This design was run with modified .lib files in place of the original ASAP7 PDK's. Gate delays, capacitances and power were changed (see the excerpt below), so these are not the results of the original ASAP7. The PDK's .lef, .gds and wire RC files are unchanged.

File: config.mk
export PLATFORM = asap7
export DESIGN_NAME = imem_loader
export DESIGN_NICKNAME = d
export VERILOG_FILES = /design/src/rtl/imem_loader.sv
export SDC_FILE = /design/constraint.sdc
export NUM_CORES = 1
export LEC_CHECK = 0
export BUFFER_PORTS_ARGS = -buffer_cell BUFx2_ASAP7_75t_R
export CORE_UTILIZATION = 64
export CORNER = WC
export DETAILED_ROUTE_END_ITERATION = 8
export GPL_ROUTABILITY_DRIVEN = 0
export GPL_TIMING_DRIVEN = 1
export PLACE_DENSITY = 0.88
export SLEW_MARGIN = 20
export SYNTH_ARGS = -nofsm -noshare
export SYNTH_HDL_FRONTEND = slang
export SYNTH_SLANG_ARGS = --single-unit
export WC_NLDM_LIB_FILES = /design/modified/asap7sc7p5t_AO_RVT_SS_nldm_211120.lib /design/modified/asap7sc7p5t_INVBUF_RVT_SS_nldm_220122.lib /design/modified/asap7sc7p5t_OA_RVT_SS_nldm_211120.lib /design/modified/asap7sc7p5t_SIMPLE_RVT_SS_nldm_211120.lib /design/modified/asap7sc7p5t_SEQ_RVT_SS_nldm_220123.lib
File: constraint.sdc
# times in ps, capacitances in fF
create_clock -name clk -period 1100 [get_ports clk]
set_input_delay 220 -clock clk [delete_from_list [all_inputs] [get_ports clk]]
set_output_delay 220 -clock clk [all_outputs]
set_load 2 [all_outputs]
File: src/rtl/imem_loader.sv
// Instruction memory loader: parses a 2-byte word count, then writes little-endian
// 32-bit words to the imem write port. Optional checksum byte: IMEM_LOADER_CHECKSUM_EN.
module imem_loader #(
  parameter int ADDR_W     = 10,
  parameter int DEPTH      = 1024,
  parameter int START_ADDR = 0
) (
  input  logic              clk,
  input  logic              reset,
  input  logic              start,
  input  logic              in_valid,
  input  logic [7:0]        in_byte,
  output logic              in_ready,
  output logic              mem_we,
  output logic [ADDR_W-1:0] mem_addr,
  output logic [31:0]       mem_din,
  output logic              cpu_hold,
  output logic              done,
  output logic              error,
  output logic [ADDR_W:0]   words_written
);

  // state | meaning
  // IDLE  | waiting for start after reset
  // HDR0  | expecting word-count low byte
  // HDR1  | expecting word-count high byte, range check
  // DATA  | collecting 4 bytes per word, writing memory
  // CSUM  | expecting checksum byte (checksum build only)
  // DONE  | image loaded, CPU released
  // ERR   | load aborted, CPU held
  typedef enum logic [2:0] {
    S_IDLE,
    S_HDR0,
    S_HDR1,
    S_DATA,
`ifdef IMEM_LOADER_CHECKSUM_EN
    S_CSUM,
`endif
    S_DONE,
    S_ERR
  } state_t;

`ifdef IMEM_LOADER_CHECKSUM_EN
  localparam state_t S_FINISH = S_CSUM;
`else
  localparam state_t S_FINISH = S_DONE;
`endif

  localparam int CW = ADDR_W + 1;

  state_t          state_q, state_d;
  logic [7:0]      count_lo_q;
  logic [CW-1:0]   count_q;
  logic [1:0]      byte_idx_q;
  logic [23:0]     shift_q;
  logic            xfer;
  logic            load_start;
  logic [15:0]     hdr_count;
  logic [31:0]     hdr_span;
  logic            hdr_bad;
  logic            last_word_pending;
`ifdef IMEM_LOADER_CHECKSUM_EN
  logic [7:0]      csum_q;
`endif

  assign xfer       = in_valid && in_ready;
  assign load_start = start && (state_q == S_IDLE || state_q == S_DONE || state_q == S_ERR);
  assign hdr_count  = {in_byte, count_lo_q};
  // Anything that would run past the end of memory (including address wrap) is rejected.
  assign hdr_span   = 32'(hdr_count) + 32'(START_ADDR);
  assign hdr_bad    = hdr_span > 32'(DEPTH);
  // While the final word's write pulse is out, stop taking bytes so nothing extra is consumed.
  assign last_word_pending = mem_we && ((words_written + CW'(1)) == count_q);

  always_comb begin
    state_d  = state_q;
    in_ready = 1'b0;
    unique case (state_q)
      S_IDLE: begin
        if (load_start) state_d = S_HDR0;
      end
      S_HDR0: begin
        in_ready = 1'b1;
        if (xfer) state_d = S_HDR1;
      end
      S_HDR1: begin
        in_ready = 1'b1;
        if (xfer) begin
          if (hdr_count == 16'd0) state_d = S_FINISH;
          else if (hdr_bad)       state_d = S_ERR;
          else                    state_d = S_DATA;
        end
      end
      S_DATA: begin
        in_ready = !last_word_pending;
        if (last_word_pending) state_d = S_FINISH;
      end
`ifdef IMEM_LOADER_CHECKSUM_EN
      S_CSUM: begin
        in_ready = 1'b1;
        if (xfer) state_d = (in_byte == csum_q) ? S_DONE : S_ERR;
      end
`endif
      S_DONE: begin
        if (load_start) state_d = S_HDR0;
      end
      S_ERR: begin
        if (load_start) state_d = S_HDR0;
      end
      default: state_d = S_IDLE;
    endcase
  end

  always_ff @(posedge clk or negedge reset) begin
    if (!reset) begin
      state_q       <= S_IDLE;
      count_lo_q    <= '0;
      count_q       <= '0;
      byte_idx_q    <= '0;
      shift_q       <= '0;
      mem_we        <= 1'b0;
      mem_addr      <= ADDR_W'(START_ADDR);
      mem_din       <= '0;
      cpu_hold      <= 1'b1;
      done          <= 1'b0;
      error         <= 1'b0;
      words_written <= '0;
    end else begin
      state_q  <= state_d;
      mem_we   <= 1'b0;
      done     <= (state_d == S_DONE);
      error    <= (state_d == S_ERR);
      cpu_hold <= (state_d != S_DONE);

      if (load_start) begin
        words_written <= '0;
        byte_idx_q    <= '0;
      end

      if (mem_we) begin
        mem_addr      <= mem_addr + ADDR_W'(1);
        words_written <= words_written + CW'(1);
      end

      if (xfer) begin
        unique case (state_q)
          S_HDR0: count_lo_q <= in_byte;
          S_HDR1: begin
            count_q    <= hdr_count[CW-1:0];
            mem_addr   <= ADDR_W'(START_ADDR);
            byte_idx_q <= '0;
          end
          S_DATA: begin
            if (byte_idx_q == 2'd3) begin
              mem_we  <= 1'b1;
              mem_din <= {in_byte, shift_q};
            end else begin
              shift_q <= {in_byte, shift_q[23:8]};
            end
            byte_idx_q <= byte_idx_q + 2'd1;
          end
          default: ;
        endcase
      end
    end
  end

`ifdef IMEM_LOADER_CHECKSUM_EN
  always_ff @(posedge clk or negedge reset) begin
    if (!reset) begin
      csum_q <= '0;
    end else if (load_start) begin
      csum_q <= '0;
    end else if (xfer && state_q != S_CSUM) begin
      csum_q <= csum_q ^ in_byte;
    end
  end
`endif

endmodule
File: asap7_excerpts/config.mk
# Some lines of asap7/config.mk
# The design's config.mk overrides what is set with ?=.
export DONT_USE_CELLS          = *x1p*_ASAP7* *xp*_ASAP7*
export DONT_USE_CELLS          += SDF* ICG*
export PLACE_DENSITY ?= 0.60
export MIN_ROUTING_LAYER       ?= M2
export MIN_CLK_ROUTING_LAYER   ?= M4
export MAX_ROUTING_LAYER       ?= M7
File: asap7_excerpts/tech.lef
# Some lines of asap7/lef/asap7_tech_1x_201209.lef
LAYER M1
  TYPE ROUTING ;
  DIRECTION VERTICAL ;
  PITCH 0.036 ;
  WIDTH 0.018 ;
END M1
LAYER M2
  TYPE ROUTING ;
  DIRECTION HORIZONTAL ;
  WIDTH 0.018 ;
  PITCH 0.045 0.036 ;
END M2
LAYER M3
  TYPE ROUTING ;
  DIRECTION VERTICAL ;
  PITCH 0.036 ;
  WIDTH 0.018 ;
END M3
LAYER M4
  TYPE ROUTING ;
  DIRECTION HORIZONTAL ;
  PITCH 0.048 ;
  WIDTH 0.024 ;
END M4
LAYER M5
  TYPE ROUTING ;
  DIRECTION VERTICAL ;
  PITCH 0.048 ;
  WIDTH 0.024 ;
END M5
LAYER M6
  TYPE ROUTING ;
  DIRECTION HORIZONTAL ;
  PITCH 0.064 ;
  WIDTH 0.032 ;
END M6
LAYER M7
  TYPE ROUTING ;
  DIRECTION VERTICAL ;
  PITCH 0.064 ;
  WIDTH 0.032 ;
  TYPE ROUTING ;
  DIRECTION VERTICAL ;
END M7
# Some lines of asap7/lef/asap7sc7p5t_28_R_1x_220121a.lef
SITE asap7sc7p5t
  CLASS CORE ;
  SIZE 0.054 BY 0.270 ;
END asap7sc7p5t
File: asap7_excerpts/setRC.tcl
# Some lines of asap7/setRC.tcl
# Resistance in kohm and capacitance in fF, per um of wire. Final timing uses extracted values instead.
set_layer_rc -layer M2 -resistance 4.62311E-02 -capacitance 1.84542E-01
set_layer_rc -layer M3 -resistance 3.63251E-02 -capacitance 1.53955E-01
set_layer_rc -layer M4 -resistance 2.03083E-02 -capacitance 1.89434E-01
set_layer_rc -layer M5 -resistance 1.93005E-02 -capacitance 1.71593E-01
set_layer_rc -layer M6 -resistance 1.18619E-02 -capacitance 1.76146E-01
set_layer_rc -layer M7 -resistance 1.25311E-02 -capacitance 1.47030E-01
set_wire_rc -signal -resistance 3.23151E-02 -capacitance 1.73323E-01
set_wire_rc -clock -resistance 5.13971E-02 -capacitance 1.44549E-01
File: asap7_excerpts/modified/cells.lib
/* modified .lib: these are not the original PDK's values */
/* Excerpt of the modified library that the flow read. Cells: for some kinds of gate, the type with
   the most total area after synthesis (run 1). Some cells of the worst setup path after synthesis
   (run 1) are included. Some of that path's arcs have their delay table, with only the index points
   near the path's slews and loads. Of an arc's conditions, only those that set its delay on the
   path are kept. The other tables are samples, cut to their first index points. All files have the
   units and conditions of the first. Everything else is left out. */
/* /design/modified/asap7sc7p5t_AO_RVT_SS_nldm_211120.lib (modified) */
library (asap7sc7p5t_AO_RVT_SS_nldm_211120) {
  delay_model : table_lookup;
  capacitive_load_unit (1,ff);
  leakage_power_unit : "1pW";
  time_unit : "1ps";
  voltage_unit : "1V";
  input_threshold_pct_fall : 50;
  input_threshold_pct_rise : 50;
  nom_voltage : 0.63;
  output_threshold_pct_fall : 50;
  output_threshold_pct_rise : 50;
  slew_lower_threshold_pct_fall : 10;
  slew_lower_threshold_pct_rise : 10;
  slew_upper_threshold_pct_fall : 90;
  slew_upper_threshold_pct_rise : 90;
  lu_table_template (delay_template_7x7_x1) {
    variable_1 : input_net_transition;
    variable_2 : total_output_net_capacitance;
  }
  power_lut_template (power_template_7x7_x1) {
    variable_1 : input_transition_time;
    variable_2 : total_output_net_capacitance;
  }
  cell (AOI21x1_ASAP7_75t_R) {
    area : 0.11664;
    leakage_power () {
      value : 4069.73;
    }
    pin (Y) {
      direction : output;
      function : "(!A1 * !B) + (!A2 * !B)";
      timing () {
        related_pin : "A1";
        timing_sense : negative_unate;
        timing_type : combinational;
        cell_rise (delay_template_7x7_x1) {
          index_1 ("5, 10, 20");
          index_2 ("0.36, 0.72");
          values ( \
            "9.87649, 11.8922", \
            "10.8514, 12.8818", \
            "12.6964, 14.8259" \
          );
        }
      }
      internal_power () {
        related_pin : "B";
        when : "(!A1 * !A2)";
        rise_power (power_template_7x7_x1) {
          index_1 ("5, 10, 20");
          index_2 ("0.36, 0.72");
          values ( \
            "0.228743, 0.231544", \
            "0.224801, 0.226287", \
            "0.220251, 0.221714" \
          );
        }
      }
    }
    pin (A1) {
      direction : input;
      capacitance : 1.03974;
      rise_capacitance : 1.03102;
      fall_capacitance : 1.03974;
    }
    pin (A2) {
      direction : input;
      capacitance : 0.894206;
      rise_capacitance : 0.894206;
      fall_capacitance : 0.891934;
    }
    pin (B) {
      direction : input;
      capacitance : 1.07701;
      rise_capacitance : 1.07701;
      fall_capacitance : 1.07488;
    }
  }
}
/* /design/modified/asap7sc7p5t_INVBUF_RVT_SS_nldm_220122.lib (modified) */
library (asap7sc7p5t_INVBUF_RVT_SS_nldm_211120) {
  lu_table_template (delay_template_7x7_x1) {
    variable_1 : input_net_transition;
    variable_2 : total_output_net_capacitance;
  }
  cell (BUFx2_ASAP7_75t_R) {
    area : 0.0729;
    leakage_power () {
      value : 2093.35;
    }
    pin (Y) {
      direction : output;
      function : "A";
      timing () {
        related_pin : "A";
        timing_sense : positive_unate;
        timing_type : combinational;
        cell_fall (delay_template_7x7_x1) {
          index_1 ("5, 10, 20");
          index_2 ("1.44, 2.88, 5.76");
          values ( \
            "19.9369, 23.2829, 28.9706", \
            "21.1264, 24.4616, 30.1573", \
            "23.73, 27.077, 32.7652" \
          );
        }
      }
    }
    pin (A) {
      direction : input;
      capacitance : 0.450785;
      rise_capacitance : 0.450785;
      fall_capacitance : 0.450674;
    }
  }
  cell (INVx1_ASAP7_75t_R) {
    area : 0.04374;
    leakage_power () {
      value : 770.802;
    }
    pin (Y) {
      direction : output;
      function : "!A";
      timing () {
        related_pin : "A";
        timing_sense : negative_unate;
        timing_type : combinational;
        cell_rise (delay_template_7x7_x1) {
          index_1 ("5, 10, 20");
          index_2 ("0.72, 1.44, 2.88");
          values ( \
            "11.1284, 16.3781, 26.7441", \
            "13.1102, 18.3961, 28.774", \
            "17.0352, 22.4323, 32.8335" \
          );
        }
      }
    }
    pin (A) {
      direction : input;
      capacitance : 0.590341;
      rise_capacitance : 0.590341;
      fall_capacitance : 0.589674;
    }
  }
}
/* /design/modified/asap7sc7p5t_OA_RVT_SS_nldm_211120.lib (modified) */
library (asap7sc7p5t_OA_RVT_SS_nldm_211120) {
  lu_table_template (delay_template_7x7_x1) {
    variable_1 : input_net_transition;
    variable_2 : total_output_net_capacitance;
  }
  power_lut_template (power_template_7x7_x1) {
    variable_1 : input_transition_time;
    variable_2 : total_output_net_capacitance;
  }
  cell (OA211x2_ASAP7_75t_R) {
    area : 0.11664;
    pin (Y) {
      direction : output;
      function : "(A1 * B * C) + (A2 * B * C)";
      timing () {
        related_pin : "B";
        timing_sense : positive_unate;
        timing_type : combinational;
        when : "(A1 * A2 * C)";
        cell_fall (delay_template_7x7_x1) {
          index_1 ("10, 20");
          index_2 ("1.44, 2.88");
          values ( \
            "45.6699, 50.8991", \
            "48.3601, 53.5871" \
          );
        }
      }
    }
    pin (A1) {
      direction : input;
      capacitance : 0.461568;
      rise_capacitance : 0.459055;
      fall_capacitance : 0.461568;
    }
    pin (A2) {
      direction : input;
      capacitance : 0.491031;
      rise_capacitance : 0.491031;
      fall_capacitance : 0.490572;
    }
    pin (B) {
      direction : input;
      capacitance : 0.372241;
      rise_capacitance : 0.372241;
      fall_capacitance : 0.367134;
    }
    pin (C) {
      direction : input;
      capacitance : 0.382659;
      rise_capacitance : 0.382659;
      fall_capacitance : 0.375634;
    }
  }
  cell (OA21x2_ASAP7_75t_R) {
    area : 0.10206;
    leakage_power () {
      value : 4666.92;
    }
    pin (Y) {
      direction : output;
      function : "(A1 * B) + (A2 * B)";
      internal_power () {
        related_pin : "B";
        when : "(!A1 * A2)";
        rise_power (power_template_7x7_x1) {
          index_1 ("5, 10, 20");
          index_2 ("1.44, 2.88");
          values ( \
            "0.10737, 0.112087", \
            "0.105868, 0.110418", \
            "0.103331, 0.107451" \
          );
        }
      }
    }
    pin (A1) {
      direction : input;
      capacitance : 0.523265;
      rise_capacitance : 0.518498;
      fall_capacitance : 0.523265;
    }
    pin (A2) {
      direction : input;
      capacitance : 0.553782;
      rise_capacitance : 0.553782;
      fall_capacitance : 0.552988;
    }
    pin (B) {
      direction : input;
      capacitance : 0.54224;
      rise_capacitance : 0.54224;
      fall_capacitance : 0.536058;
    }
  }
}
/* /design/modified/asap7sc7p5t_SIMPLE_RVT_SS_nldm_211120.lib (modified) */
library (asap7sc7p5t_SIMPLE_RVT_SS_nldm_211120) {
  lu_table_template (delay_template_7x7_x1) {
    variable_1 : input_net_transition;
    variable_2 : total_output_net_capacitance;
  }
  cell (AND3x1_ASAP7_75t_R) {
    area : 0.08748;
    leakage_power () {
      value : 2216.47;
    }
    pin (Y) {
      direction : output;
      function : "(A * B * C)";
    }
    pin (A) {
      direction : input;
      capacitance : 0.493801;
      rise_capacitance : 0.492341;
      fall_capacitance : 0.493801;
    }
    pin (B) {
      direction : input;
      capacitance : 0.46002;
      rise_capacitance : 0.46002;
      fall_capacitance : 0.451786;
    }
    pin (C) {
      direction : input;
      capacitance : 0.459309;
      rise_capacitance : 0.459309;
      fall_capacitance : 0.449483;
    }
  }
  cell (AND5x2_ASAP7_75t_R) {
    area : 0.2916;
    pin (Y) {
      direction : output;
      function : "(A * B * C * D * E)";
      timing () {
        related_pin : "A";
        timing_sense : positive_unate;
        timing_type : combinational;
        cell_rise (delay_template_7x7_x1) {
          index_1 ("10, 20, 40, 80");
          index_2 ("5.76, 11.52");
          values ( \
            "79.2157, 105.452", \
            "82.2188, 108.471", \
            "89.2486, 115.476", \
            "101.19, 127.455" \
          );
        }
      }
    }
    pin (A) {
      direction : input;
      capacitance : 0.837733;
      rise_capacitance : 0.835407;
      fall_capacitance : 0.837733;
    }
    pin (B) {
      direction : input;
      capacitance : 0.796593;
      rise_capacitance : 0.796593;
      fall_capacitance : 0.768804;
    }
    pin (C) {
      direction : input;
      capacitance : 0.821083;
      rise_capacitance : 0.821083;
      fall_capacitance : 0.792723;
    }
    pin (D) {
      direction : input;
      capacitance : 0.793787;
      rise_capacitance : 0.793787;
      fall_capacitance : 0.758844;
    }
    pin (E) {
      direction : input;
      capacitance : 0.781263;
      rise_capacitance : 0.781263;
      fall_capacitance : 0.747175;
    }
  }
  cell (MAJx2_ASAP7_75t_R) {
    area : 0.13122;
    leakage_power () {
      value : 5004.61;
    }
    pin (Y) {
      direction : output;
      function : "(A * B) + (A * C) + (B * C)";
      timing () {
        related_pin : "A";
        timing_sense : positive_unate;
        timing_type : combinational;
        cell_rise (delay_template_7x7_x1) {
          index_1 ("5, 10, 20");
          index_2 ("1.44, 2.88, 5.76");
          values ( \
            "22.5141, 26.6956, 33.9369", \
            "23.5971, 27.767, 35.0171", \
            "25.8671, 30.0278, 37.2641" \
          );
        }
      }
    }
    pin (A) {
      direction : input;
      capacitance : 0.455822;
      rise_capacitance : 0.455587;
      fall_capacitance : 0.455822;
    }
    pin (B) {
      direction : input;
      capacitance : 0.857909;
      rise_capacitance : 0.851021;
      fall_capacitance : 0.857909;
    }
    pin (C) {
      direction : input;
      capacitance : 0.723749;
      rise_capacitance : 0.723749;
      fall_capacitance : 0.722349;
    }
  }
  cell (NAND2x1_ASAP7_75t_R) {
    area : 0.08748;
    leakage_power () {
      value : 2274.38;
    }
    pin (Y) {
      direction : output;
      function : "(!A) + (!B)";
    }
    pin (A) {
      direction : input;
      capacitance : 0.804662;
      rise_capacitance : 0.804662;
      fall_capacitance : 0.776405;
    }
    pin (B) {
      direction : input;
      capacitance : 0.804266;
      rise_capacitance : 0.804186;
      fall_capacitance : 0.804266;
    }
  }
  cell (NAND3x1_ASAP7_75t_R) {
    area : 0.16038;
    pin (Y) {
      direction : output;
      function : "(!A) + (!B) + (!C)";
      timing () {
        related_pin : "B";
        timing_sense : negative_unate;
        timing_type : combinational;
        cell_fall (delay_template_7x7_x1) {
          index_1 ("20, 40");
          index_2 ("1.44, 2.88, 5.76");
          values ( \
            "17.7487, 23.5108, 34.9201", \
            "21.6915, 28.2007, 39.8276" \
          );
        }
      }
    }
    pin (A) {
      direction : input;
      capacitance : 1.04861;
      rise_capacitance : 1.04765;
      fall_capacitance : 1.04861;
    }
    pin (B) {
      direction : input;
      capacitance : 1.01887;
      rise_capacitance : 1.01887;
      fall_capacitance : 0.980716;
    }
    pin (C) {
      direction : input;
      capacitance : 0.973774;
      rise_capacitance : 0.973774;
      fall_capacitance : 0.928151;
    }
  }
  cell (NOR2x1_ASAP7_75t_R) {
    area : 0.08748;
    leakage_power () {
      value : 2380.45;
    }
    pin (Y) {
      direction : output;
      function : "(!A * !B)";
      timing () {
        related_pin : "A";
        timing_sense : negative_unate;
        timing_type : combinational;
        cell_rise (delay_template_7x7_x1) {
          index_1 ("5, 10");
          index_2 ("0.72, 1.44");
          values ( \
            "12.1319, 16.1775", \
            "13.5518, 17.6274" \
          );
        }
      }
    }
    pin (A) {
      direction : input;
      capacitance : 0.73336;
      rise_capacitance : 0.712212;
      fall_capacitance : 0.73336;
    }
    pin (B) {
      direction : input;
      capacitance : 0.74541;
      rise_capacitance : 0.74541;
      fall_capacitance : 0.744066;
    }
  }
  cell (OR3x1_ASAP7_75t_R) {
    area : 0.08748;
    leakage_power () {
      value : 1514.19;
    }
    pin (Y) {
      direction : output;
      function : "(A) + (B) + (C)";
      timing () {
        related_pin : "C";
        timing_sense : positive_unate;
        timing_type : combinational;
        cell_fall (delay_template_7x7_x1) {
          index_1 ("20, 40");
          index_2 ("0.72, 1.44");
          values ( \
            "35.1802, 39.3762", \
            "37.9707, 42.1617" \
          );
        }
      }
    }
    pin (A) {
      direction : input;
      capacitance : 0.505245;
      rise_capacitance : 0.505245;
      fall_capacitance : 0.504564;
    }
    pin (B) {
      direction : input;
      capacitance : 0.470031;
      rise_capacitance : 0.463964;
      fall_capacitance : 0.470031;
    }
    pin (C) {
      direction : input;
      capacitance : 0.47051;
      rise_capacitance : 0.462291;
      fall_capacitance : 0.47051;
    }
  }
  cell (TIEHIx1_ASAP7_75t_R) {
    area : 0.04374;
    leakage_power () {
      value : 1.74921;
    }
    pin (H) {
      direction : output;
      function : "1";
    }
  }
  cell (XNOR2x1_ASAP7_75t_R) {
    area : 0.17496;
    pin (Y) {
      direction : output;
      function : "(A * B) + (!A * !B)";
      timing () {
        related_pin : "A";
        timing_sense : negative_unate;
        timing_type : combinational;
        when : "!B";
        cell_rise (delay_template_7x7_x1) {
          index_1 ("20, 40");
          index_2 ("0.72, 1.44");
          values ( \
            "20.4687, 25.6041", \
            "26.133, 32.2234" \
          );
        }
      }
    }
    pin (A) {
      direction : input;
      capacitance : 1.51848;
      rise_capacitance : 1.50545;
      fall_capacitance : 1.51848;
    }
    pin (B) {
      direction : input;
      capacitance : 1.52809;
      rise_capacitance : 1.52181;
      fall_capacitance : 1.52809;
    }
  }
  cell (XNOR2x2_ASAP7_75t_R) {
    area : 0.16038;
    leakage_power () {
      value : 6166.32;
    }
    pin (Y) {
      direction : output;
      function : "(A * B) + (!A * !B)";
    }
    pin (A) {
      direction : input;
      capacitance : 0.983388;
      rise_capacitance : 0.982501;
      fall_capacitance : 0.983388;
    }
    pin (B) {
      direction : input;
      capacitance : 0.936082;
      rise_capacitance : 0.936082;
      fall_capacitance : 0.843276;
    }
  }
}
/* /design/modified/asap7sc7p5t_SEQ_RVT_SS_nldm_220123.lib (modified) */
library (asap7sc7p5t_SEQ_RVT_SS_nldm_220123) {
  lu_table_template (delay_template_7x7) {
    variable_1 : input_net_transition;
    variable_2 : total_output_net_capacitance;
  }
  power_lut_template (passive_power_template_7x1) {
    variable_1 : input_transition_time;
  }
  cell (DFFASRHQNx1_ASAP7_75t_R) {
    area : 0.37908;
    leakage_power () {
      value : 4124.52;
    }
    pin (QN) {
      direction : output;
      function : "IQN";
      timing () {
        related_pin : "CLK";
        timing_sense : non_unate;
        timing_type : rising_edge;
        cell_fall (delay_template_7x7) {
          index_1 ("5, 10, 20");
          index_2 ("1.44, 2.88, 5.76");
          values ( \
            "86.1105, 99.7382, 119.466", \
            "87.8895, 101.52, 121.235", \
            "91.4205, 105.056, 124.779" \
          );
        }
      }
    }
    pin (CLK) {
      direction : input;
      capacitance : 0.368885;
      rise_capacitance : 0.368885;
      fall_capacitance : 0.368387;
      internal_power () {
        when : "(!D * !RESETN * !SETN * !QN)";
        rise_power (passive_power_template_7x1) {
          index_1 ("5, 10");
          values ( \
            "0.169814, 0.168557" \
          );
        }
      }
    }
    pin (D) {
      direction : input;
      capacitance : 0.448639;
      rise_capacitance : 0.448639;
      fall_capacitance : 0.443439;
    }
    pin (RESETN) {
      direction : input;
      capacitance : 0.598421;
      rise_capacitance : 0.598421;
      fall_capacitance : 0.595906;
    }
    pin (SETN) {
      direction : input;
      capacitance : 0.872448;
      rise_capacitance : 0.872448;
      fall_capacitance : 0.872015;
    }
    ff (IQN,IQNN) {
      clear : "!SETN";
      clocked_on : "CLK";
      next_state : "!D";
      preset : "!RESETN";
    }
  }
}
Results with the modified .lib:
# Word level (Yosys, flattened, before mapping)
# Cells that the tools add are included.
[totals]
register_bits = 105
in_bits = 12
output_inout_bits = 58
[classes]
add_sub_neg = 3
n_lt_le_gt_ge = 1
eq_ne = 10
n_mux = 19
n_bitwise = 1
n_reduce_logical = 15
[ops]
columns = ["op", "count"]
rows = [
  ["10-bit 2-to-1 mux", 3],
  ["11-bit 2-to-1 mux", 2],
  ["3-bit 2-to-1 mux", 6],
  ["16-bit by 11-bit > comparator with 1-bit output (second input constant)", 1],
  ["16-bit zero test", 1],
  ["3-bit equality test (second input constant)", 4],
  ["3-bit one-hot mux with 4 select lines", 1],
  ["11-bit by 1-bit adder with 11-bit output (second input constant)", 1],
  ["11-bit equality test", 1],
  ["10-bit by 1-bit adder with 10-bit output (second input constant)", 1],
  ["3-bit by 2-bit equality test with 1-bit output (second input constant)", 2],
  ["3-bit AND reduction", 2],
  ["2-bit 2-to-1 mux", 2],
  ["2-bit one-hot mux with 2 select lines", 1],
  ["2-bit AND reduction", 2],
  ["3-bit by 1-bit equality test with 1-bit output (second input constant)", 1],
  ["1-bit logical AND", 3],
  ["3-bit zero test", 1],
  ["1-bit 2-to-1 mux", 3],
  ["3-bit != test (second input constant)", 1],
  ["3-bit OR reduction", 1],
  ["2-bit by 1-bit adder with 2-bit output (second input constant)", 1],
  ["2-bit equality test (second input constant)", 1],
  ["1-bit logical OR", 2],
  ["other kinds (5)", 5],
]

# Logic depth before layout (Yosys ltp)
# Gate-level depths: netlist (run 1).
[logic_depth]
depth_word = 9
ltp_mapped = 11
depth_no_buf = 8

# Worst setup path before layout (run 1)
# OpenSTA, ideal clock, no wires.
[synth_path]
kind = "register to output"
from = "register words_written[5]"
to = "output in_ready"
t_arrival_ps = 463.0
setup_slack_ps = 417.0
stages_incl_launch_ff = 10
n_path_buf = 2
cell_sequence = "DFFASRHQNx1 > OR4x1 > BUFx6f > OR5x1 > XNOR2x1 > AND5x2 > NAND3x1 > OR3x1 > OA211x2 > BUFx2"
[synth_between]
elab_chain_cells = 5
[synth_lines]
columns = ["item", "line_no", "source"]
rows = [
  ["from (decl)", "20", "output logic [ADDR_W:0] words_written"],
  ["from (signal assigned)", "142", "words_written <= words_written + CW'(1);"],
  ["11-bit by 1-bit adder with 11-bit output", "73", "assign last_word_pending = mem_we && ((words_written + CW'(1)) == count_q);"],
  ["11-bit equality test", "73", ""],
  ["1-bit logical AND", "73", ""],
  ["1-bit zero test", "95", "in_ready = !last_word_pending;"],
  ["1-bit one-hot mux with 2 select lines", "78", "unique case (state_q)"],
  ["to (decl)", "13", "output logic in_ready,"],
]
# Every way passes these cells.

# Worst setup path after layout (run 1)
[layout_path]
from = "register mem_we"
to = "output in_ready"
[layout_between]
elab_chain_cells = 3
[layout_lines]
columns = ["item", "line_no", "source"]
rows = [
  ["from (decl)", "14", "output logic mem_we,"],
  ["from (signal assigned)", "121", "mem_we <= 1'b0;"],
  ["from (signal assigned)", "130", "mem_we <= 1'b0;"],
  ["from (signal assigned)", "155", "mem_we <= 1'b1;"],
  ["1-bit logical AND", "73", ""],
  ["1-bit zero test", "95", ""],
  ["1-bit one-hot mux with 2 select lines", "78", ""],
]
# Every way passes these cells.

# The excerpt's cells in the synthesized netlist (run 1)
[synth_cell_usage]
columns = ["cell", "count", "total_area_um2"]
rows = [
  ["DFFASRHQNx1", 105, 39.803],
  ["OA21x2", 66, 6.736],
  ["AOI21x1", 40, 4.666],
  ["OR3x1", 39, 3.412],
  ["INVx1", 77, 3.368],
  ["XNOR2x2", 13, 2.085],
  ["AND3x1", 17, 1.487],
  ["NOR2x1", 17, 1.487],
  ["BUFx2", 20, 1.458],
  ["NAND2x1", 16, 1.400],
  ["XNOR2x1", 3, 0.525],
  ["NAND3x1", 3, 0.481],
  ["OA211x2", 3, 0.350],
  ["AND5x2", 1, 0.292],
  ["MAJx2", 1, 0.131],
  ["TIEHIx1", 1, 0.044],
  ["other types (24)", 101, 11.052],
  ["all cells", 523, 78.776],
]

# Worst setup path after synthesis (run 1), arc by arc
# OpenSTA, ideal clock, no wires.
[synth_path_start]
kind = "register to output"
launch_clk_at_ps = 0.0
[synth_arcs]
columns = ["cell", "arc", "edge_in_out", "input_slew_ps", "fanout", "load_cap_fF", "arc_delay_ps", "t_out_ps"]
rows = [
  ["DFFASRHQNx1", "CLK->QN", "rise->fall", 0.0, 6, 3.39, 101.4, 101.4],
  ["OR4x1", "C->Y", "fall->fall", 62.3, 1, 1.00, 51.8, 153.2],
  ["BUFx6f", "A->Y", "fall->fall", 19.8, 8, 4.82, 22.3, 175.6],
  ["OR5x1", "E->Y", "fall->fall", 11.1, 2, 2.36, 65.6, 241.1],
  ["XNOR2x1", "A->Y", "fall->rise", 33.4, 2, 1.27, 28.6, 269.8],
  ["AND5x2", "A->Y", "rise->rise", 36.8, 2, 1.48, 68.6, 338.4],
  ["NAND3x1", "B->Y", "rise->fall", 33.1, 2, 1.51, 20.6, 359.1],
  ["OR3x1", "C->Y", "fall->fall", 22.3, 2, 0.82, 36.1, 395.2],
  ["OA211x2", "B->Y", "fall->fall", 16.0, 1, 0.45, 43.7, 438.8],
  ["BUFx2", "A->Y", "fall->fall", 16.5, 1, 2.00, 24.1, 463.0],
]
[synth_capture]
t_arrival_ps = 463.0
required_ps = 880.0
setup_slack_ps = 417.0

Results with the modified .lib:
==> out/summary.txt, run 1 <==
port bufs -> 69
Avg Inst Size Synth -> 0.151 um^2
final WL -> 1.40 mm
pre-CTS WS -> 365 ps
Setup crit end kind -> primary output
fin crit period -> 815 ps
status -> finished, final reports clean
Clk Latency, worst-skew pair -> 66 ps
fmax -> 1230 MHz
nets@finish -> 693
crit path cell chain -> INVx2, AND3x4, AND5x2, NAND3x1, OR3x1, OA211x2, BUFx2
Syn Inst Count -> 523
Seq pwr share -> 0.418
Final WS setup -> 285 ps
cts hold-fix bufs -> 0
CP required -> 880 ps
1st-iter DRT viols -> 151
Power Internal -> 182 uW
number of detailed-route iterations in the first pass -> 4
Final Cycle Share -> 0.741
Pleak -> 1.28 uW
Largest delay share family, worst path -> simple AND/OR/NAND/NOR gates
max-slew violation count -> 0
detailed placer's ending HPWL -> 975 um
CTS Sinks -> 105
Initial Util -> 0.662
Multi-input gate area -> 32.2 um^2
CP max FO -> 16
clock buffer depth -> 2
total core area -> 119 um^2
Rel. slew slack -> 0.298
area leader, netlist -> DFFASRHQNx1
Final Setup Violations -> 0
share of total power in the clock network -> 0.164
Design Area, Final -> 90.0 um^2
drt wl/cell -> 1.82 um
gr usage total -> 0.103
Row Count -> 40
CP max stage delay -> 170 ps
skew final -> 4.54 ps
maxcap violations -> 0
post-route insts no fill -> 766
vias in the first global route -> 4,814
switching power -> 112 uW
dominant cell by count in the synthesized netlist -> DFFASRHQNx1
worst slew pin tran -> 225 ps
total CTS buffers -> 9
peak supply drop -> 1.99 mV
Buf+Inv Stages, Crit Path -> 2
Core Util, Final -> 0.756
Placed Cells -> 746
largest net degree at the start of global routing -> 81
DIE AREA -> 171 um^2
top cell type's share of synthesized area -> 0.505
CTS tree -> done
setup TNS -> 0 ps
vias per cell -> 6.80
DR vias -> 5,212
Main synth FF type -> DFFASRHQNx1
worst setup path class -> flip-flop to primary output
post_cts resized -> 0
Yosys reg bits -> 105
Ys Warns -> 1
DP Area -> 87.7 um^2
filler cell count -> 585
Overflow after GRT -> 0
Worst EP arrival -> 595 ps
Antenna diodes -> 0
Clock transition at path regs -> 31 ps
Commonest cells post-synth -> 105 x DFFASRHQNx1, 77 x INVx1, 66 x OA21x2
Hold Fails Final Rpt -> 0
share of layout cells above drive strength 1 -> 0.299
CTS Root Cell -> BUFx4
postcts setup bufs -> 0
Net Sw Frac -> 0.380
Reg area -> 39.8 um^2
Post-route DRC -> 0
area grow syn2layout -> 14.3%
synthesized area -> 78.8 um^2
startpoint types -> flip-flop
Combinational Power Share -> 0.418
Synth area leaders -> DFFASRHQNx1 51%, OA21x2 8.6%, AOI21x1 5.9%
Synth async-reset ratio -> 1.00
Unique masters post-synth -> 40
number of antenna-violating nets in the routed design -> 0
Tightest Hold Check Type -> flip-flop to flip-flop
Crit-path slowest cell -> DFFASRHQNx1
global-route wire length before repair -> 2.30 mm
Seq/Total Area, Yosys -> 0.505
RSZ-0062 raised after global routing -> no
H-tree depth -> 3
IO Count -> 70
Chip Height -> 13.1 um
chip width -> 13.1 um
Cell Pwr Density -> 3280 mW/mm^2
## final timing paths
| kind | from | end | slack (ps) | cells after the start |
|---|---|---|---|---|
| min in group asynchronous | reset | words_written[1] | 148 | 1 |
| worst max-delay path | mem_we | in_ready | 285 | 7 |
| max in group asynchronous | reset | shift_q[5] | 799 | 2 |
| worst min register to register | shift_q[16] | shift_q[8] | 73 | 1 |
| worst min-delay path | shift_q[16] | shift_q[8] | 73 | 1 |
| worst max register to register | mem_we | mem_din[20] | 399 | 7 |
## layout by cell type, fill, tap and decap left out, types with 6 or more instances in the layout
cell and n:
AOI21x1 40, BUFx2 69, AO21x1 25, XNOR2x2 13, OR3x1 39, NOR2x1 17
OR4x1 6, DFFASRHQNx1 105, AND2x2 8, NAND2x1 16, INVx1 77, OA21x2 66
OAI21x1 14, OR2x2 8, TIEHIx1 105, BUFx4 9, AND3x1 17
## state kept, by name, indices dropped and copies added (netlist names)
register,count
state_q,3
mem_we,1
mem_addr,10
mem_din,32
words_written,11
count_lo_q,8
done,1
count_q,11
shift_q,24
error,1
cpu_hold,1
byte_idx_q,2
## power groups by stage
stage,registers [uW],logic [uW],clock network [uW]
after floorplan,119,105,0
after global placement,123,119,0
after detailed placement,124,121,0
after CTS,123,122,48.9
after global routing,125,130,51.3
final,123,123,48.3
## cell type report
| cell class | instances | share of cell area |
|---|---|---|
| sequential | 105 | 0.442 |
| multi-input combinational | 305 | 0.358 |
| timing repair buffer | 76 | 0.0645 |
| tie | 105 | 0.0510 |
| inverter | 79 | 0.0387 |
| tap | 80 | 0.0259 |
| clock buffer | 12 | 0.0159 |
| clock inverter | 4 | 0.00389 |
## cells by family after synthesis
| kind of cell | after synthesis | synth area share |
|---|---|---|
| fa+ha+maj | 1 | 0.00167 |
| compound gates | 153 | 0.206 |
| xor+xnor | 19 | 0.0392 |
| other cells | 1 | 0.000555 |
| flops | 105 | 0.505 |
| buf+inv | 112 | 0.0853 |
| simple gates | 132 | 0.162 |
## stage by stage
stage / total power [uW] / hold slack [ps]
2_1_floorplan: 224 / 73.6
6_report: 295 / 73.3
4_1_cts: 294 / 73.6
3_3_place_gp: 243 / 75.2
3_5_place_dp: 245 / 75.3
5_1_grt: 306 / 75.3
## per-layer routing
layer / track usage / routed length, um / vias up
M7: 0 / 0 / -
M6: 0 / 0 / 0
M5: 0.0298 / 39 / 0
M4: 0.0280 / 176 / 51
M3: 0.202 / 694 / 363
M2: 0.252 / 487 / 2865
M1: - / - / 1933
Power figures use the tool's default switching activity.
==> inputs of run 2 (changes only) <==
--- a/config.mk
+++ b/config.mk
@@ -6,12 +6,12 @@
 export NUM_CORES = 1
 export LEC_CHECK = 0
 export BUFFER_PORTS_ARGS = -buffer_cell BUFx2_ASAP7_75t_R
-export CORE_UTILIZATION = 64
+export CORE_UTILIZATION = 53
 export CORNER = WC
 export DETAILED_ROUTE_END_ITERATION = 8
 export GPL_ROUTABILITY_DRIVEN = 0
 export GPL_TIMING_DRIVEN = 1
-export PLACE_DENSITY = 0.88
+export PLACE_DENSITY = 0.78
 export SLEW_MARGIN = 20
 export SYNTH_ARGS = -nofsm -noshare
 export SYNTH_HDL_FRONTEND = slang
==> constraint.sdc (replaced) <==
# times in ps, capacitances in fF
create_clock -name clk -period 690 [get_ports clk]
set_input_delay 138 -clock clk [delete_from_list [all_inputs] [get_ports clk]]
set_output_delay 138 -clock clk [all_outputs]
set_load 2 [all_outputs]
Results with the modified .lib:
==> run 2 against run 1 <==
Net effect: largest power group is now combinational logic; sequential power increased by 59%; register-to-register slack worse by 310 ps; sequential share of layout area decreased by 0.71 points; combinational power rose by 60%; sequential cell count stayed put; global-route usage fell by 1.4 points; critical path depth is 3 higher; core utilization down 12 points; clock power rose by 42%; final area rose by 1.6%; worst hold slack got worse by 1.1 ps.
==> out/summary.txt, run 2 (synthesis results as in run 1) <==
fmax -> 1490 MHz
drt wl/cell -> 1.80 um (-1.3%)
maxcap violations -> 0 (unchanged)
H-tree depth -> 3 (unchanged)
clock buffer depth -> 2 (unchanged)
cts hold-fix bufs -> 0 (unchanged)
Core Util, Final -> 0.634 (-0.123)
CTS Root Cell -> BUFx4
M3 Resource Use GR -> 0.170 (-0.0323)
nets@finish -> 709 (+2.3%)
fin crit period -> 672 ps
detailed placer's ending HPWL -> 1.01 mm (+4.0%)
Chip Height -> 14.2 um (+8.4%)
startpoint types -> flip-flop
skew final -> 4.56 ps (+0.0139 ps)
Clk Latency, worst-skew pair -> 65 ps (about the same)
Row Count -> 44 (+10%)
Worst EP arrival -> 534 ps (-61 ps)
port bufs -> 69 (unchanged)
global-route wire length before repair -> 2.31 mm (+0.52%)
DR vias -> 5,288 (+1.5%)
Post-route DRC -> 0 (unchanged)
status -> finished, final reports clean
total CTS buffers -> 9 (unchanged)
Hold Fails Final Rpt -> 0 (unchanged)
GR M2 Demand/Resource -> 0.217 (-0.0348)
worst setup path class -> flip-flop to primary output
number of detailed-route iterations in the first pass -> 4 (unchanged)
gr usage total -> 0.0895 (-0.0136)
CP max FO -> 6 (-10)
final WL -> 1.42 mm (+1.8%)
Most Crowded Layer GR -> M2
setup TNS -> 0 ps (unchanged)
Overflow after GRT -> 0 (unchanged)
total core area -> 144 um^2 (+21%)
Clock transition at path regs -> 28 ps (-2 ps)
CTS Sinks -> 105 (unchanged)
most flop-heavy register -> mem_din
Antenna diodes -> 0 (unchanged)
peak supply drop -> 1.59 mV (-20%)
biggest registers after layout -> mem_din: 32 flops, shift_q: 24 flops
vias per cell -> 6.69 (-1.6%)
DIE AREA -> 201 um^2 (+17%)
Final Setup Violations -> 0 (unchanged)
filler cell count -> 746 (+28%)
vias in the first global route -> 4,806 (-0.17%)
Pleak -> 1.32 uW (+3.1%)
Final Cycle Share -> 0.974
max FFs per register -> 32 (unchanged)
share of layout cells above drive strength 1 -> 0.316 (+0.0174)
area grow syn2layout -> 16.1%
max-slew violation count -> 0 (unchanged)
CTS tree -> done
Setup crit end kind -> primary output
IO Count -> 70 (unchanged)
commonest non-fill, non-tap cells in the layout -> 105 x DFFASRHQNx1, 105 x TIEHIx1, 77 x INVx1
RSZ-0062 raised after global routing -> no
Rel. slew slack -> 0.431 (+0.132)
1st-iter DRT viols -> 128 (-15%)
worst slew pin tran -> 182 ps (-42.4 ps)
grt M4 use -> 0.0267 (-0.00129)
Cell Pwr Density -> 5040 mW/mm^2 (+54%)
CP required -> 552 ps (-328 ps)
number of antenna-violating nets in the routed design -> 0 (unchanged)
chip width -> 14.2 um (+8.4%)
Initial Util -> 0.546 (-0.116)
Tightest Hold Check Type -> flip-flop to flip-flop
largest net degree at the start of global routing -> 62 (-23%)
[run 2: cell count changes in the layout (fill, tap and decap cells not counted), sizes merged]
cell and delta:
INV +1, BUF +15
[run 2: per-layer routing]
layer / wire [um] / part of all wire
M2: 541 / 0.38
M3: 687 / 0.48
M4: 148 / 0.10
M5: 45 / 0.032
M6: 0 / 0
M7: 0 / 0
[run 2: path summary, 6_finish.rpt]
check                                  from          endpoint  slack [ps]  cells past startpoint
max                        words_written[3]          in_ready          18                     10
min                             shift_q[22]       shift_q[14]          72                      1
max reg2reg                words_written[7]       mem_din[26]          90                      8
min reg2reg                     shift_q[22]       shift_q[14]          72                      1
max in group asynchronous             reset     count_lo_q[2]         456                      2
min in group asynchronous             reset  words_written[0]          94                      1
[run 2: critical path, cell delays in order (launching register included)]
cell         delay [ps]
DFFASRHQNx1          83
BUFx3                29
OR4x2                61
BUFx3                25
OR4x2                58
XNOR2x1              24
AND3x1               60
NAND3x1              21
OR3x1                37
OA211x2              45
BUFx2                25
[run 2: metrics by stage]
step,hold WS [ps],setup WS [ps],cells,power [uW],cell area (um^2)
after global placement,75.5,73.0,759,387,88.5
after global routing,73.8,0.764,790,481,91.5
after floorplan,73.6,89.0,627,356,83.3
after detailed placement,76.4,65.6,759,391,88.5
after CTS,72.5,0.956,777,459,90.1
final,72.2,17.8,790,461,91.5
[run 2: cell type report]
class,instances,area [um^2],share of cell area
Sequential cell,105,39.8,0.435
Multi-Input combinational cell,305,32.2,0.352
Timing Repair Buffer,92,7.29,0.0797
Tie cell,105,4.59,0.0502
Inverter,79,3.48,0.0381
Tap cell,88,2.57,0.0281
Clock buffer,11,1.17,0.0128
Clock inverter,5,0.350,0.00383
[run 2: where the power goes]
part	switching [uW]	internal, uW
registers	38.9	156
logic	96.9	98.9
clock network	39.9	28.7
total	176	284
[run 2: repair_timing]
item | CTS | global route
pin swaps | 0 | 4
endpoints found under the hold margin | 0 | 0
setup buffers | 2 | 9
resized for setup | 0 | 1
cloned | 0 | 0
setup endpoints to repair | 1 | 1
==> inputs of run 3 (changes only) <==
--- a/config.mk
+++ b/config.mk
@@ -5,13 +5,16 @@
 export SDC_FILE = /design/constraint.sdc
 export NUM_CORES = 1
 export LEC_CHECK = 0
+export ABC_AREA = 1
+export ABC_CLOCK_PERIOD_IN_PS = 690
 export BUFFER_PORTS_ARGS = -buffer_cell BUFx2_ASAP7_75t_R
-export CORE_UTILIZATION = 53
+export CORE_UTILIZATION = 54
 export CORNER = WC
 export DETAILED_ROUTE_END_ITERATION = 8
 export GPL_ROUTABILITY_DRIVEN = 0
 export GPL_TIMING_DRIVEN = 1
 export PLACE_DENSITY = 0.78
+export SKIP_CTS_REPAIR_TIMING = 1
 export SLEW_MARGIN = 20
 export SYNTH_ARGS = -nofsm -noshare
 export SYNTH_HDL_FRONTEND = slang
Results with the modified .lib:
==> run 3 against run 2 <==
Net effect: sequential share of layout area decreased by 6.8 points; synthesized area increased by 21%; clock-buffer cell count unchanged; total power decreased by 10%; register-to-register slack improved by 6 ps; largest power group unchanged.
==> out/summary.txt, run 3 <==
gr usage total -> 0.0877 (-0.00181)
Most Crowded Layer GR -> M2
CP max FO -> 6 (unchanged)
Overflow after GRT -> 0 (unchanged)
Ys Warns -> 1 (unchanged)
commonest non-fill, non-tap cells in the layout -> 121 x INVx1, 105 x DFFASRHQNx1, 105 x TIEHIx1
Reg area -> 39.8 um^2 (unchanged)
Seq/Total Area, Yosys -> 0.416 (-0.0890)
drt wl/cell -> 1.74 um (-3.6%)
fmax -> 1500 MHz (+1.2%)
detailed placer's ending HPWL -> 1.17 mm (+15%)
top cell type's share of synthesized area -> 0.416 (-0.0890)
Main synth FF type -> DFFASRHQNx1
Synth async-reset ratio -> 1.00 (unchanged)
M3 Resource Use GR -> 0.175 (+0.00503)
CP max stage delay -> 119 ps (+36 ps)
Initial Util -> 0.558 (+0.0119)
Multi-input gate area -> 46.4 um^2 (+44%)
IO Count -> 70 (unchanged)
Cell Pwr Density -> 3800 mW/mm^2 (-25%)
Tightest Hold Check Type -> primary input to asynchronous set/reset pin
1st-iter DRT viols -> 138 (+7.8%)
port bufs -> 69 (unchanged)
dominant cell by count in the synthesized netlist -> INVx1
Core Util, Final -> 0.633 (-0.000744)
post-synthesis xor/xnor area fraction -> 0 (-0.0392)
total core area -> 171 um^2 (+19%)
RSZ-0062 raised after global routing -> no
simple-gate portion of the synthesized area -> 0.315 (+0.153)
area leader, netlist -> DFFASRHQNx1
most flop-heavy register -> mem_din
GR M2 Demand/Resource -> 0.209 (-0.00822)
status -> finished, final reports clean
main combinational cell family by area after synthesis -> simple AND/OR/NAND/NOR gates
DIE AREA -> 234 um^2 (+16%)
Clk Latency, worst-skew pair -> 67 ps (+2 ps)
number of antenna-violating nets in the routed design -> 0 (unchanged)
Avg Inst Size Synth -> 0.140 um^2 (-7.2%)
vias per cell -> 6.56 (-2.0%)
synthesized area -> 95.6 um^2 (+21%)
Largest delay share family, worst path -> simple AND/OR/NAND/NOR gates
peak supply drop -> 1.52 mV (-4.2%)
filler cell count -> 904 (+21%)
DR vias -> 6,170 (+17%)
Buf+Inv Stages, Crit Path -> 3 (unchanged)
maxcap violations -> 0 (unchanged)
Post-route DRC -> 0 (unchanged)
Yosys reg bits -> 105 (unchanged)
CTS Root Cell -> BUFx4
setup TNS -> 0 ps (unchanged)
CTS tree -> done
Compound-Gate Fraction of Synth Area -> 0.170 (-0.0360)
Pleak -> 1.57 uW (+18%)
Antenna diodes -> 0 (unchanged)
Crit-path slowest cell -> DFFASRHQNx1
Clock transition at path regs -> 34 ps (+6 ps)
worst slew pin tran -> 193 ps (+10.4 ps)
area grow syn2layout -> 13.5%
biggest registers after layout -> mem_din: 32 flops, shift_q: 24 flops
share of layout cells above drive strength 1 -> 0.172 (-0.145)
vias in the first global route -> 5,671 (+18%)
max-slew violation count -> 0 (unchanged)
startpoint types -> flip-flop
worst setup path class -> flip-flop to primary output
H-tree depth -> 3 (unchanged)
Commonest cells post-synth -> 122 x INVx1, 105 x DFFASRHQNx1, 76 x NOR2x1
Worst EP arrival -> 527 ps (-8 ps)
number of detailed-route iterations in the first pass -> 3 (-1)
CP required -> 552 ps (about the same)
grt M4 use -> 0.0238 (-0.00289)
most common cell after layout, fill and taps aside -> INVx1
final WL -> 1.63 mm (+15%)
skew final -> 5.94 ps (+1.38 ps)
Final Cycle Share -> 0.963 (-0.0111)
nets@finish -> 852 (+20%)
global-route wire length before repair -> 2.68 mm (+16%)
max FFs per register -> 32 (unchanged)
Setup crit end kind -> primary output
largest net degree at the start of global routing -> 76 (+23%)
Chip Height -> 15.3 um (+7.9%)
adder-cell share of the synthesized area -> 0 (-0.00167)
CTS Sinks -> 105 (unchanged)
Hold Fails Final Rpt -> 0 (unchanged)
Final Setup Violations -> 0 (unchanged)
Unique masters post-synth -> 30 (-25%)
Syn Inst Count -> 684 (+31%)
clock buffer depth -> 2 (unchanged)
chip width -> 15.3 um (+7.9%)
Rel. slew slack -> 0.398 (-0.0326)
Row Count -> 48 (+9.1%)
crit path cell chain -> INVx2, NAND2x2, NOR2x2, AOI21x1, NOR2x1, NAND2x1, NAND2x1, NAND2x1, NOR2x1, AOI21x1, NOR2x1, INVx1, BUFx2
Synth area leaders -> DFFASRHQNx1 42%, NAND3x1 10%, OAI21x1 8.9%
fin crit period -> 665 ps (-7.68 ps)
total CTS buffers -> 9 (unchanged)
## run 3: worst paths after layout
path	start	end	slack [ps]	cells after the start
max in group asynchronous	reset	count_q[8]	505	3
hold / removal	reset	mem_din[21]	62	1
hold reg to reg	mem_din[4]	mem_din[4]	89	3
min in group clk	mem_din[4]	mem_din[4]	89	3
setup / recovery	words_written[2]	in_ready	25	13
setup reg to reg	words_written[1]	mem_din[17]	96	14
## run 3: layer usage
| layer | share of wire | up-vias | routed length (um) |
|---|---|---|---|
| M2 | 0.38 | 3458 | 619 |
| M6 | 0 | 0 | 0 |
| M1 | - | 2361 | - |
| M5 | 0.024 | 0 | 39 |
| M4 | 0.096 | 48 | 156 |
| M7 | 0 | - | 0 |
| M3 | 0.50 | 303 | 818 |
## run 3: stage by stage
step           cells  setup WS, ps  instance area (um^2)  power (uW)  hold WS (ps)
3_3_place_gp     918          91.4                   105         331          89.4
4_1_cts          934          2.81                   107         412          89.5
3_5_place_dp     918          83.9                   105         335          90.4
6_report         941          25.4                   109         413          61.6
5_1_grt          941         0.866                   109         431          58.8
2_1_floorplan    788           142                   100         312          91.3
## run 3: power by group
group          internal (uW)  switching [uW]  total (uW)
Sequential               128            23.7         152
Combinational           63.7             118         183
Clock                   32.0            45.7        77.7
## run 3: cells by family (layout without fill, tap and decap cells)
family | count (synthesis) | in the layout
buffers and inverters | 169 | 226
DFF | 105 | 105
and+or+nand+nor | 262 | 262
other | 1 | 105
AOI/OAI and AO/OA | 147 | 147
## run 3: cell type report
type	count	area share
Multi-Input combinational cell	409	0.427
Sequential cell	105	0.367
Timing Repair Buffer	85	0.0690
Inverter	125	0.0510
Tie cell	105	0.0423
Tap cell	96	0.0258
Clock buffer	11	0.0116
Clock inverter	5	0.00618
